--- config.mk ---
export PLATFORM = ihp-sg13g2
export DESIGN_NAME = dff_pipe
export DESIGN_NICKNAME = d
export VERILOG_FILES = /design/src/rtl/dff_pipe.sv
export SDC_FILE = /design/constraint.sdc
export NUM_CORES = 1
export LEC_CHECK = 0
export ABC_AREA = 1
export BUFFER_PORTS_ARGS = -buffer_cell sg13g2_buf_1
export CORE_UTILIZATION = 45
export CTS_BUF_LIST = sg13g2_buf_2 sg13g2_buf_4 sg13g2_buf_8
export DETAILED_ROUTE_END_ITERATION = 8
export GPL_TIMING_DRIVEN = 0
export HOLD_SLACK_MARGIN = 0.08
export PLACE_DENSITY_LB_ADDON = 0.25
export SYNTH_ARGS = -nofsm -noshare
export SYNTH_HDL_FRONTEND = slang
export SYNTH_SLANG_ARGS = --single-unit
export TNS_END_PERCENT = 30
--- constraint.sdc ---
create_clock -name clk -period 0.8 [get_ports clk]
set_input_delay 0.16 -clock clk [delete_from_list [all_inputs] [get_ports clk]]
set_output_delay 0.16 -clock clk [all_outputs]
set_load 0.005 [all_outputs]
--- src/rtl/dff_pipe.sv ---
// dff_pipe: DEPTH-stage, N-bit register delay line with a valid bit per stage, stall (en) and flush.
// Latency: exactly DEPTH enabled edges from d/d_valid to q/q_valid; edges with en=0 do not count.
// Backpressure: en=0 freezes every stage; there is no ready output, so upstream must honour the stall itself.
// Optional build macro DFF_PIPE_OCCUPANCY_EN adds a registered occ output (count of valid stages).
module dff_pipe #(
  parameter int              N       = 5,
  parameter int              DEPTH   = 4,
  parameter logic [N-1:0]    RST_VAL = '0
) (
  input  logic         clk,
  input  logic         rst,
  input  logic         en,
  input  logic         flush,
  input  logic [N-1:0] d,
  input  logic         d_valid,
  output logic [N-1:0] q,
  output logic         q_valid,
  output logic         busy
`ifdef DFF_PIPE_OCCUPANCY_EN
  ,
  output logic [$clog2(DEPTH+1)-1:0] occ
`endif
);

  // Data and valid live in separate registers because flush touches only the valid bits.
  logic [N-1:0]     stage_q [DEPTH];
  logic [DEPTH-1:0] valid_q;

  // Data stages: reset to RST_VAL, shift on an enabled edge, hold on flush or stall.
  // Data is captured whether or not d_valid is set; the valid bit marks bubbles.
  always_ff @(posedge clk) begin
    if (rst) begin
      for (int i = 0; i < DEPTH; i++) begin
        stage_q[i] <= RST_VAL;
      end
    end else if (!flush && en) begin
      stage_q[0] <= d;
      for (int i = 1; i < DEPTH; i++) begin
        stage_q[i] <= stage_q[i-1];
      end
    end
  end

  // Valid stages: cleared by reset or flush (flush drops the incoming sample), shifted when enabled.
  always_ff @(posedge clk) begin
    if (rst || flush) begin
      valid_q <= '0;
    end else if (en) begin
      valid_q[0] <= d_valid;
      for (int i = 1; i < DEPTH; i++) begin
        valid_q[i] <= valid_q[i-1];
      end
    end
  end

  // Outputs come straight from the last stage; busy depends on registers only.
  always_comb begin
    q       = stage_q[DEPTH-1];
    q_valid = valid_q[DEPTH-1];
    busy    = |valid_q;
  end

`ifdef DFF_PIPE_OCCUPANCY_EN
  localparam int OCC_W = $clog2(DEPTH+1);

  logic [OCC_W-1:0] occ_q;

  // Occupancy tracks the popcount of valid_q: +1 for a valid sample entering, -1 for one leaving.
  // Both happen on the same enabled edge, so the count stays within 0..DEPTH.
  always_ff @(posedge clk) begin
    if (rst || flush) begin
      occ_q <= '0;
    end else if (en) begin
      occ_q <= occ_q + OCC_W'(d_valid) - OCC_W'(valid_q[DEPTH-1]);
    end
  end

  assign occ = occ_q;
`endif

endmodule

==> impl_metrics.env, run 1 <==
export IMPL_hold_path_class="in2reg"
export IMPL_drtIter0Drc=40
export IMPL_crit_chain="nor2_2 -> nand2_2 -> buf_2"
export IMPL_grt_max_degree=9
export IMPL_htree_levels=2
export IMPL_antenna_found_initial=0
export IMPL_cp_max_fo=2
export IMPL_powerDensity_nw_per_um2=856
export IMPL_clk_insertion_delay_late_ns=0.20
export IMPL_crit_cells=3
export IMPL_crit_path_max_incr_delay_ns=0.21
export IMPL_routed_via_density=4.73
export IMPL_path_clk_slew_ns=0.07
export IMPL_grt_usage_pct=4.29
export IMPL_setup_violations=0
export IMPL_rsz0062_at_grt="true"
export IMPL_grt_pass1_wl_um=4840
export IMPL_hold_path_depth=3
export IMPL_yosysSeqAreaShare_pct=56.9
export IMPL_layout_commonest_cell="nand2_2"
export IMPL_antennaDiodeCount=0
export IMPL_leakage_nw=128
export IMPL_multiInputGateArea_um2=769
export IMPL_cp_slowest_cell="dfrbpq_2"
export IMPL_gr_total_overflow=0
export IMPL_cts_root_buffer="buf_2"
export IMPL_port_buffers=15
export IMPL_fmax_mhz=1320
export IMPL_power_mw=2.12
export IMPL_critical_path_class="reg2out"
export IMPL_synth_cells=112
export IMPL_cap_violations=0
export IMPL_design_area_um2=2470
export IMPL_r2r_cells=3
export IMPL_synth_seq_cells=24
export IMPL_cp_end_kind="output port"
export IMPL_irDropWorstVdd_uv=7660
export IMPL_die_area_um2=10600
export IMPL_taps=0
export IMPL_arrival_ns=0.60
export IMPL_path_delay_family="flip-flops"
export IMPL_gp_congestion=0.455
export IMPL_fin_nets=176
export IMPL_layout_cells_non_filler=164
export IMPL_min_period_over_period_pct=94.6
export IMPL_tightest_slew_ns=0.243
export IMPL_drc=0
export IMPL_slew_violations=0
export IMPL_drive_above_1_share_pct=37.8
export IMPL_avgSynthCellArea_um2=18.4
export IMPL_hpwl_um=2220
export IMPL_place_area_um2=2380
export IMPL_layout_common_cells="41 x nand2_2, 24 x tiehi, 23 x buf_1"
export IMPL_final_antenna_net_count=0
export IMPL_initial_utilization_pct=47.8
export IMPL_post_place_ws_ns=-0.162
export IMPL_cts_made_buffers=5
export IMPL_postLayoutSetupSlackWorst_ns=0.0433
export IMPL_start_kind="register"
export IMPL_period_needed_ns=0.757
export IMPL_reg2reg_slack_ns=0.26
export IMPL_seq_area_um2=1180
export IMPL_dr_pass1_iters=4
export IMPL_slew_headroom_pct=90.3
export IMPL_fillers=242
export IMPL_finalHoldViolations=0
export IMPL_cts_path_max_buffers=2
export IMPL_fp_dieH_um=103
export IMPL_synth_cell_types=12
export IMPL_numPlacedInstances=156
export IMPL_fin_skew_ns=0.00201
export IMPL_grt_pass1_vias=831
export IMPL_tritoncts="done"
export IMPL_die_w_um=103
export IMPL_clock_sinks=24
export IMPL_rows=17
export IMPL_wirelength_um=2870
export IMPL_core_area_um2=4320
export IMPL_cp_required_ns=0.64
export IMPL_ios=17
export IMPL_syn2layout_area_growth_pct=19.7
export IMPL_wire_per_inst_um=17.5
export IMPL_cp_num_buf_inv=1
export IMPL_vias=775
export IMPL_yosysWarnings=1
export IMPL_drv_fanout=0
export IMPL_fin_hold_ws_ns=0.132
export IMPL_netlist_area_um2=2060
export IMPL_outcome="complete, no violations"
[metrics by stage]
| step | util, % | setup TNS (ns) |
|---|---|---|
| 2_1_floorplan | - | 0 |
| 3_3_place_gp | 54.2 | 0 |
| 3_5_place_dp | 55.2 | -2.38 |
| 4_1_cts | 56.3 | 0 |
| 5_1_grt | 57.2 | -0.0172 |
| 6_report | 57.2 | 0 |
[routing by layer]
layer / wire (µm) / GRT usage [%] / up-vias
Metal4: 36 / 0 / 0
Metal1: - / - / 456
Metal2: 1790 / 12.5 / 313
Metal5: 0 / 0 / -
Metal3: 1040 / 5.63 / 6
[flip-flops by register name (all words and copies together) (netlist names)]
register,count
stage_q,20
valid_q,4
[cells in the mapped netlist]
library cell  instances  area (µm²)
nand2_2              40         435
dfrbpq_1             24        1180
nand3_1              20         181
nand2_1               9        65.3
a21oi_1               4        36.3
buf_2                 4        36.3
buf_8                 3        70.8
inv_1                 3        16.3
nor2_1                2        14.5
a21oi_2               1        14.5
nor2_2                1        10.9
tiehi                 1        7.26
[where the power goes]
part / internal (mW) / switching, mW
sequential: 1.63 / 0.00765
combinational: 0.0448 / 0.0714
clock: 0.125 / 0.234
total: 1.80 / 0.313
[worst reg2reg max path, delay by kind of cell (launching register included)]
family	cells	stage delay, ns
AND/OR/NAND/NOR	1	0.05
flip-flops	1	0.21
AO/OA/AOI/OAI	1	0.08
buffers and inverters	1	0.08
[worst paths after layout]
path                 startpoint             to
setup / recovery     valid_q[2]           busy
hold / removal          d_valid     valid_q[0]
setup reg to reg     valid_q[2]     valid_q[2]
hold reg to reg   stage_q[1][1]  stage_q[1][1]
[timing repair]
item                                    4_1_cts  5_1_grt
setup buffers                                 0        3
endpoints found under the setup margin        0        1
gates resized for setup                       0        8
hold buffers                                  0        0
[layout make-up]
class	count	area share, %
inverter	3	0.661
sequential	24	47.9
tie	24	7.05
multi-input combinational	77	31.1
clock buffer	5	1.84
buffer	7	4.33
timing repair buffer	24	7.12
[logic make-up (layout without fill, tap and decap cells)]
logic type             count (synthesis)  count (layout)  share of synthesized area [%]
AND/OR/NAND/NOR                       72              72                           34.3
flip-flops                            24              24                           56.9
buffers and inverters                 10              39                           5.98
AO/OA/AOI/OAI                          5               5                           2.46
other                                  1              24                          0.351
Power figures use the tool's default switching activity.
==> inputs of run 2 (changes only) <==
--- a/config.mk
+++ b/config.mk
@@ -7,7 +7,7 @@
 export LEC_CHECK = 0
 export ABC_AREA = 1
 export BUFFER_PORTS_ARGS = -buffer_cell sg13g2_buf_1
-export CORE_UTILIZATION = 45
+export CORE_UTILIZATION = 50
 export CTS_BUF_LIST = sg13g2_buf_2 sg13g2_buf_4 sg13g2_buf_8
 export DETAILED_ROUTE_END_ITERATION = 8
 export GPL_TIMING_DRIVEN = 0
==> impl_metrics.env, run 2 (synthesis results as in run 1) <==
export IMPL_syn2layout_area_growth_pct=18.3
export IMPL_cp_required_ns=0.64
export IMPL_numPlacedInstances=156
export IMPL_reg_largest_list="stage_q x20, valid_q x4"
export IMPL_die_w_um=99.3
export IMPL_core_area_um2=3860
export IMPL_cp_slowest_cell="dfrbpq_2"
export IMPL_grt_pass1_vias=794
export IMPL_crit_chain="nor2_1 -> nand2_1 -> buf_1"
export IMPL_final_antenna_net_count=0
export IMPL_fmax_mhz=1330
export IMPL_fillers=200
export IMPL_path_clk_slew_ns=0.06
export IMPL_irDropWorstVdd_uv=9040
export IMPL_drive_above_1_share_pct=35.2
export IMPL_p_int_mw=1.80
export IMPL_initial_utilization_pct=53.5
export IMPL_cts_root_buffer="buf_2"
export IMPL_path_delay_family="flip-flops"
export IMPL_postLayoutSetupSlackWorst_ns=0.0492
export IMPL_tritoncts="done"
export IMPL_grt_usage_pct=4.18
export IMPL_hold_buffers=0
export IMPL_antenna_found_initial=0
export IMPL_startpoint="valid_q[2]"
export IMPL_port_buffers=15
export IMPL_cp_num_buf_inv=1
export IMPL_drv_fanout=0
export IMPL_finalHoldViolations=0
export IMPL_gr_total_overflow=0
export IMPL_cts_made_buffers=5
export IMPL_rows=16
export IMPL_setup_violations=0
export IMPL_crit_path_max_incr_delay_ns=0.20
export IMPL_clk_insertion_delay_late_ns=0.20
export IMPL_clock_sinks=24
export IMPL_leakage_nw=101
export IMPL_combPwrFrac_pct=5.4
export IMPL_gp_congestion=0.454
export IMPL_grt_pass1_wl_um=4330
export IMPL_post_place_ws_ns=-0.148
export IMPL_hold_path_class="in2reg"
export IMPL_min_from="d_valid"
export IMPL_dr_pass1_iters=2
export IMPL_htree_levels=2
export IMPL_slew_headroom_pct=90.7
export IMPL_cap_violations=0
export IMPL_routed_via_density=4.67
export IMPL_layout_cells_non_filler=162
export IMPL_power_mw=2.11
export IMPL_layout_common_cells="40 x nand2_2, 24 x tiehi, 22 x buf_1"
export IMPL_antennaDiodeCount=0
export IMPL_start_kind="register"
export IMPL_tns_ns=0
export IMPL_largest_reg_flops=20
export IMPL_wirelength_um=2670
export IMPL_fp_dieH_um=99.3
export IMPL_p_sw_uw=305
export IMPL_powerDensity_nw_per_um2=863
export IMPL_cp_max_fo=3
export IMPL_wire_per_inst_um=16.5
export IMPL_die_area_um2=9850
export IMPL_slew_violations=0
export IMPL_cts_path_max_buffers=2
export IMPL_vias=756
export IMPL_r2r_start="valid_q[2]"
export IMPL_grt_max_degree=9
export IMPL_min_period_over_period_pct=93.9
export IMPL_drc=0
export IMPL_p_sw_share_pct=14.5
export IMPL_drtIter0Drc=44
export IMPL_finish_utilization_pct=63.3
export IMPL_clock_power_share_pct=16.8
export IMPL_arrival_ns=0.59
export IMPL_hpwl_um=2090
export IMPL_ios=17
export IMPL_outcome="complete, no violations"
export IMPL_fin_nets=174
export IMPL_critical_path_class="reg2out"
export IMPL_seqPwrFrac_pct=77.9
export IMPL_period_needed_ns=0.751
export IMPL_fin_skew_ns=0.00134
export IMPL_tightest_slew_ns=0.232
export IMPL_taps=0
export IMPL_regMostFlops="stage_q"
export IMPL_layout_commonest_cell="nand2_2"
export IMPL_rsz0062_at_grt="false"
export IMPL_cp_end_kind="output port"
run 2: changes by cell type in the layout (fill, tap and decap cells not counted), sizes merged:
cell,delta
buf,-2
run 2: final cells by class:
| type | instances | area, µm² | share of cell area, % |
|---|---|---|---|
| inverters | 3 | 16.3 | 0.669 |
| clock buffers | 5 | 45.4 | 1.86 |
| multi-input cells | 77 | 758 | 31.1 |
| flip-flops and latches | 24 | 1180 | 48.4 |
| plain buffers | 7 | 107 | 4.38 |
| repair buffers | 22 | 160 | 6.54 |
| tie cells | 24 | 174 | 7.13 |
run 2: power by group through the flow:
stage | Combinational (mW) | Sequential [mW] | Clock [mW]
2_1_floorplan | 0.0806 | 1.67 | 0
4_1_cts | 0.112 | 1.64 | 0.369
5_1_grt | 0.127 | 1.64 | 0.407
3_5_place_dp | 0.112 | 1.67 | 0
3_3_place_gp | 0.103 | 1.67 | 0
6_report | 0.113 | 1.64 | 0.353
run 2: final timing paths:
| kind | to | slack, ns | cells after the start |
|---|---|---|---|
| worst min-delay path | valid_q[0] | 0.13 | 3 |
| worst max register to register | valid_q[2] | 0.28 | 3 |
| worst max-delay path | busy | 0.05 | 3 |
| worst min register to register | stage_q[3][0] | 0.29 | 2 |
run 2: per-stage QoR:
stage               hold WS [ns]  cell area (µm²)
floorplan                  0.267             2230
CTS                        0.126             2430
global placement           0.275             2340
detailed placement         0.276             2380
global route               0.117             2440
finish                     0.132             2440
run 2: per-layer routing:
| layer | routed length, µm | global-route usage [%] | part of all wire, % |
|---|---|---|---|
| Metal2 | 1600 | 11.7 | 60 |
| Metal3 | 1070 | 5.80 | 40 |
| Metal4 | 0 | 0 | 0 |
| Metal5 | 0 | 0 | 0 |
run 2: repair_timing:
action	4_1_cts	5_1_grt
endpoints found under the setup margin	0	1
gates resized for setup	0	3
setup buffers	0	1
run 2: worst reg2reg max path, delay by kind of cell (launching register included):
kind            cells  stage delay (ns)
compound gates      1             0.07
buf+inv             1             0.07
flops               1             0.20
simple gates        1             0.05
==> inputs of run 3 (changes only) <==
--- a/config.mk
+++ b/config.mk
@@ -7,10 +7,11 @@
 export LEC_CHECK = 0
 export ABC_AREA = 1
 export BUFFER_PORTS_ARGS = -buffer_cell sg13g2_buf_1
-export CORE_UTILIZATION = 50
+export CELL_PAD_IN_SITES_DETAIL_PLACEMENT = 1
+export CELL_PAD_IN_SITES_GLOBAL_PLACEMENT = 2
+export CORE_UTILIZATION = 36
 export CTS_BUF_LIST = sg13g2_buf_2 sg13g2_buf_4 sg13g2_buf_8
 export DETAILED_ROUTE_END_ITERATION = 8
-export GPL_TIMING_DRIVEN = 0
 export HOLD_SLACK_MARGIN = 0.08
 export PLACE_DENSITY_LB_ADDON = 0.25
 export SYNTH_ARGS = -nofsm -noshare
==> impl_metrics.env, run 3 (synthesis results as in run 1) <==
export IMPL_fp_dieH_um=111
export IMPL_die_area_um2=12300
export IMPL_outcome="complete, no violations"
export IMPL_wl_metal4_um=0
export IMPL_start_kind="register"
export IMPL_vias=764
export IMPL_drv_fanout=0
export IMPL_grt_pass1_wl_um=4970
export IMPL_metal3_length_um=1220
export IMPL_irDropWorstVdd_uv=4610
export IMPL_reg2reg_slack_ns=0.31
export IMPL_min_period_over_period_pct=94.0
export IMPL_fin_skew_ns=0.00287
export IMPL_antenna_found_initial=0
export IMPL_initial_utilization_pct=38.1
export IMPL_finalHoldViolations=0
export IMPL_crit_path_max_incr_delay_ns=0.19
export IMPL_htree_levels=2
export IMPL_numPlacedInstances=156
export IMPL_period_needed_ns=0.752
export IMPL_hpwl_um=2310
export IMPL_antennaDiodeCount=0
export IMPL_gp_congestion=0.469
export IMPL_grt_max_degree=9
export IMPL_gr_total_overflow=0
export IMPL_wirelength_metal2_um=1710
export IMPL_setup_violations=0
export IMPL_fillers=387
export IMPL_drc=0
export IMPL_post_place_ws_ns=-0.0192
export IMPL_routed_via_density=4.75
export IMPL_layout_common_cells="41 x nand2_2, 24 x tiehi, 21 x dfrbpq_1"
export IMPL_fin_nets=173
export IMPL_tritoncts="done"
export IMPL_core_area_um2=5410
export IMPL_critical_path_class="reg2out"
export IMPL_largest_reg_flops=20
export IMPL_cp_max_fo=3
export IMPL_fmax_mhz=1330
export IMPL_cts_root_buffer="buf_4"
export IMPL_dr_pass1_iters=2
export IMPL_fin_hold_ws_ns=0.136
export IMPL_grt_usage_pct=3.80
export IMPL_path_clk_slew_ns=0.04
export IMPL_cp_num_buf_inv=1
export IMPL_postLayoutSetupSlackWorst_ns=0.0478
export IMPL_wire_per_inst_um=18.2
export IMPL_cts_path_max_buffers=2
export IMPL_slew_headroom_pct=95.5
export IMPL_regMostFlops="stage_q"
export IMPL_cp_end_kind="output port"
export IMPL_taps=0
export IMPL_clk_insertion_delay_late_ns=0.20
export IMPL_slew_violations=0
export IMPL_clock_sinks=24
export IMPL_path_delay_family="flip-flops"
export IMPL_final_antenna_net_count=0
export IMPL_cp_required_ns=0.64
export IMPL_drtIter0Drc=37
export IMPL_grt_pass1_vias=877
export IMPL_wirelength_um=2930
export IMPL_reg_largest_list="stage_q x20, valid_q x4"
export IMPL_layout_commonest_cell="nand2_2"
export IMPL_die_w_um=111
export IMPL_arrival_ns=0.59
export IMPL_cts_made_buffers=5
export IMPL_cap_violations=0
export IMPL_crit_chain="nor2_1 -> nand2_2 -> buf_2"
export IMPL_syn2layout_area_growth_pct=19.0
export IMPL_cp_slowest_cell="dfrbpq_2"
export IMPL_port_buffers=16
export IMPL_layout_cells_non_filler=161
export IMPL_hold_path_class="in2reg"
export IMPL_drive_above_1_share_pct=37.3
export IMPL_tightest_slew_ns=0.112
export IMPL_design_area_um2=2460
export IMPL_ios=17
export IMPL_powerDensity_nw_per_um2=915
export IMPL_place_area_um2=2370
export IMPL_rows=19
export IMPL_leakage_nw=181
-- run 3: cell types whose count changed in the layout (fill, tap and decap cells not counted) --
cell,delta
buf_4,+5
buf_2,-3
buf_1,-2
buf_8,-1
nand2_1,-1
nand2_2,+1
nor2_1,-1
nor2_2,+1
-- run 3: final timing paths --
kind | start | end | cells after the start
worst max-delay path | valid_q[0] | busy | 3
worst max register to register | stage_q[1][2] | stage_q[2][2] | 2
worst min register to register | stage_q[3][4] | stage_q[3][4] | 2
worst min-delay path | d_valid | valid_q[0] | 3
-- run 3: final cells by class --
cell class                      instances  area [µm²]  area share [%]
Tie cell                               24         174            7.09
Timing Repair Buffer                   28         247            10.0
Multi-Input combinational cell         77         766            31.2
Clock buffer                            5        72.6            2.95
Sequential cell                        24        1180            48.1
Inverter                                3        16.3           0.665
-- run 3: per-stage QoR --
step	utilization, %	total power, mW	setup TNS (ns)
4_1_cts	45.1	2.27	0
3_5_place_dp	43.8	1.78	-0.0238
5_1_grt	45.4	2.33	-0.00815
3_3_place_gp	43.8	1.78	0
6_report	45.4	2.25	0
2_1_floorplan	-	1.75	0
-- run 3: power breakdown --
part | total, mW | switching [mW] | internal (mW)
clock network | 0.488 | 0.257 | 0.231
registers | 1.65 | 0.00757 | 1.64
logic | 0.109 | 0.0698 | 0.0391
total | 2.25 | 0.334 | 1.91
-- run 3: what timing repair did --
action / in CTS / in global routing
hold endpoints to repair: 0 / 0
setup buffers: 0 / 0
hold buffers: 0 / 0
endpoints found under the setup margin: 0 / 1
resized for setup: 0 / 6
-- run 3: routing by layer --
layer / up-vias / GRT usage (%) / share of wire [%]
Metal2: 310 / 10.0 / 58
Metal4: 0 / 0 / 0
Metal5: - / 0 / 0
Metal3: 0 / 5.72 / 42
Metal1: 454 / - / -
-- run 3: worst min-delay path, delay by kind of cell --
family	cells	cell delay [ns]
and+or+nand+nor	1	0.03
buffers and inverters	1	0.05
AOI/OAI and AO/OA	1	0.05
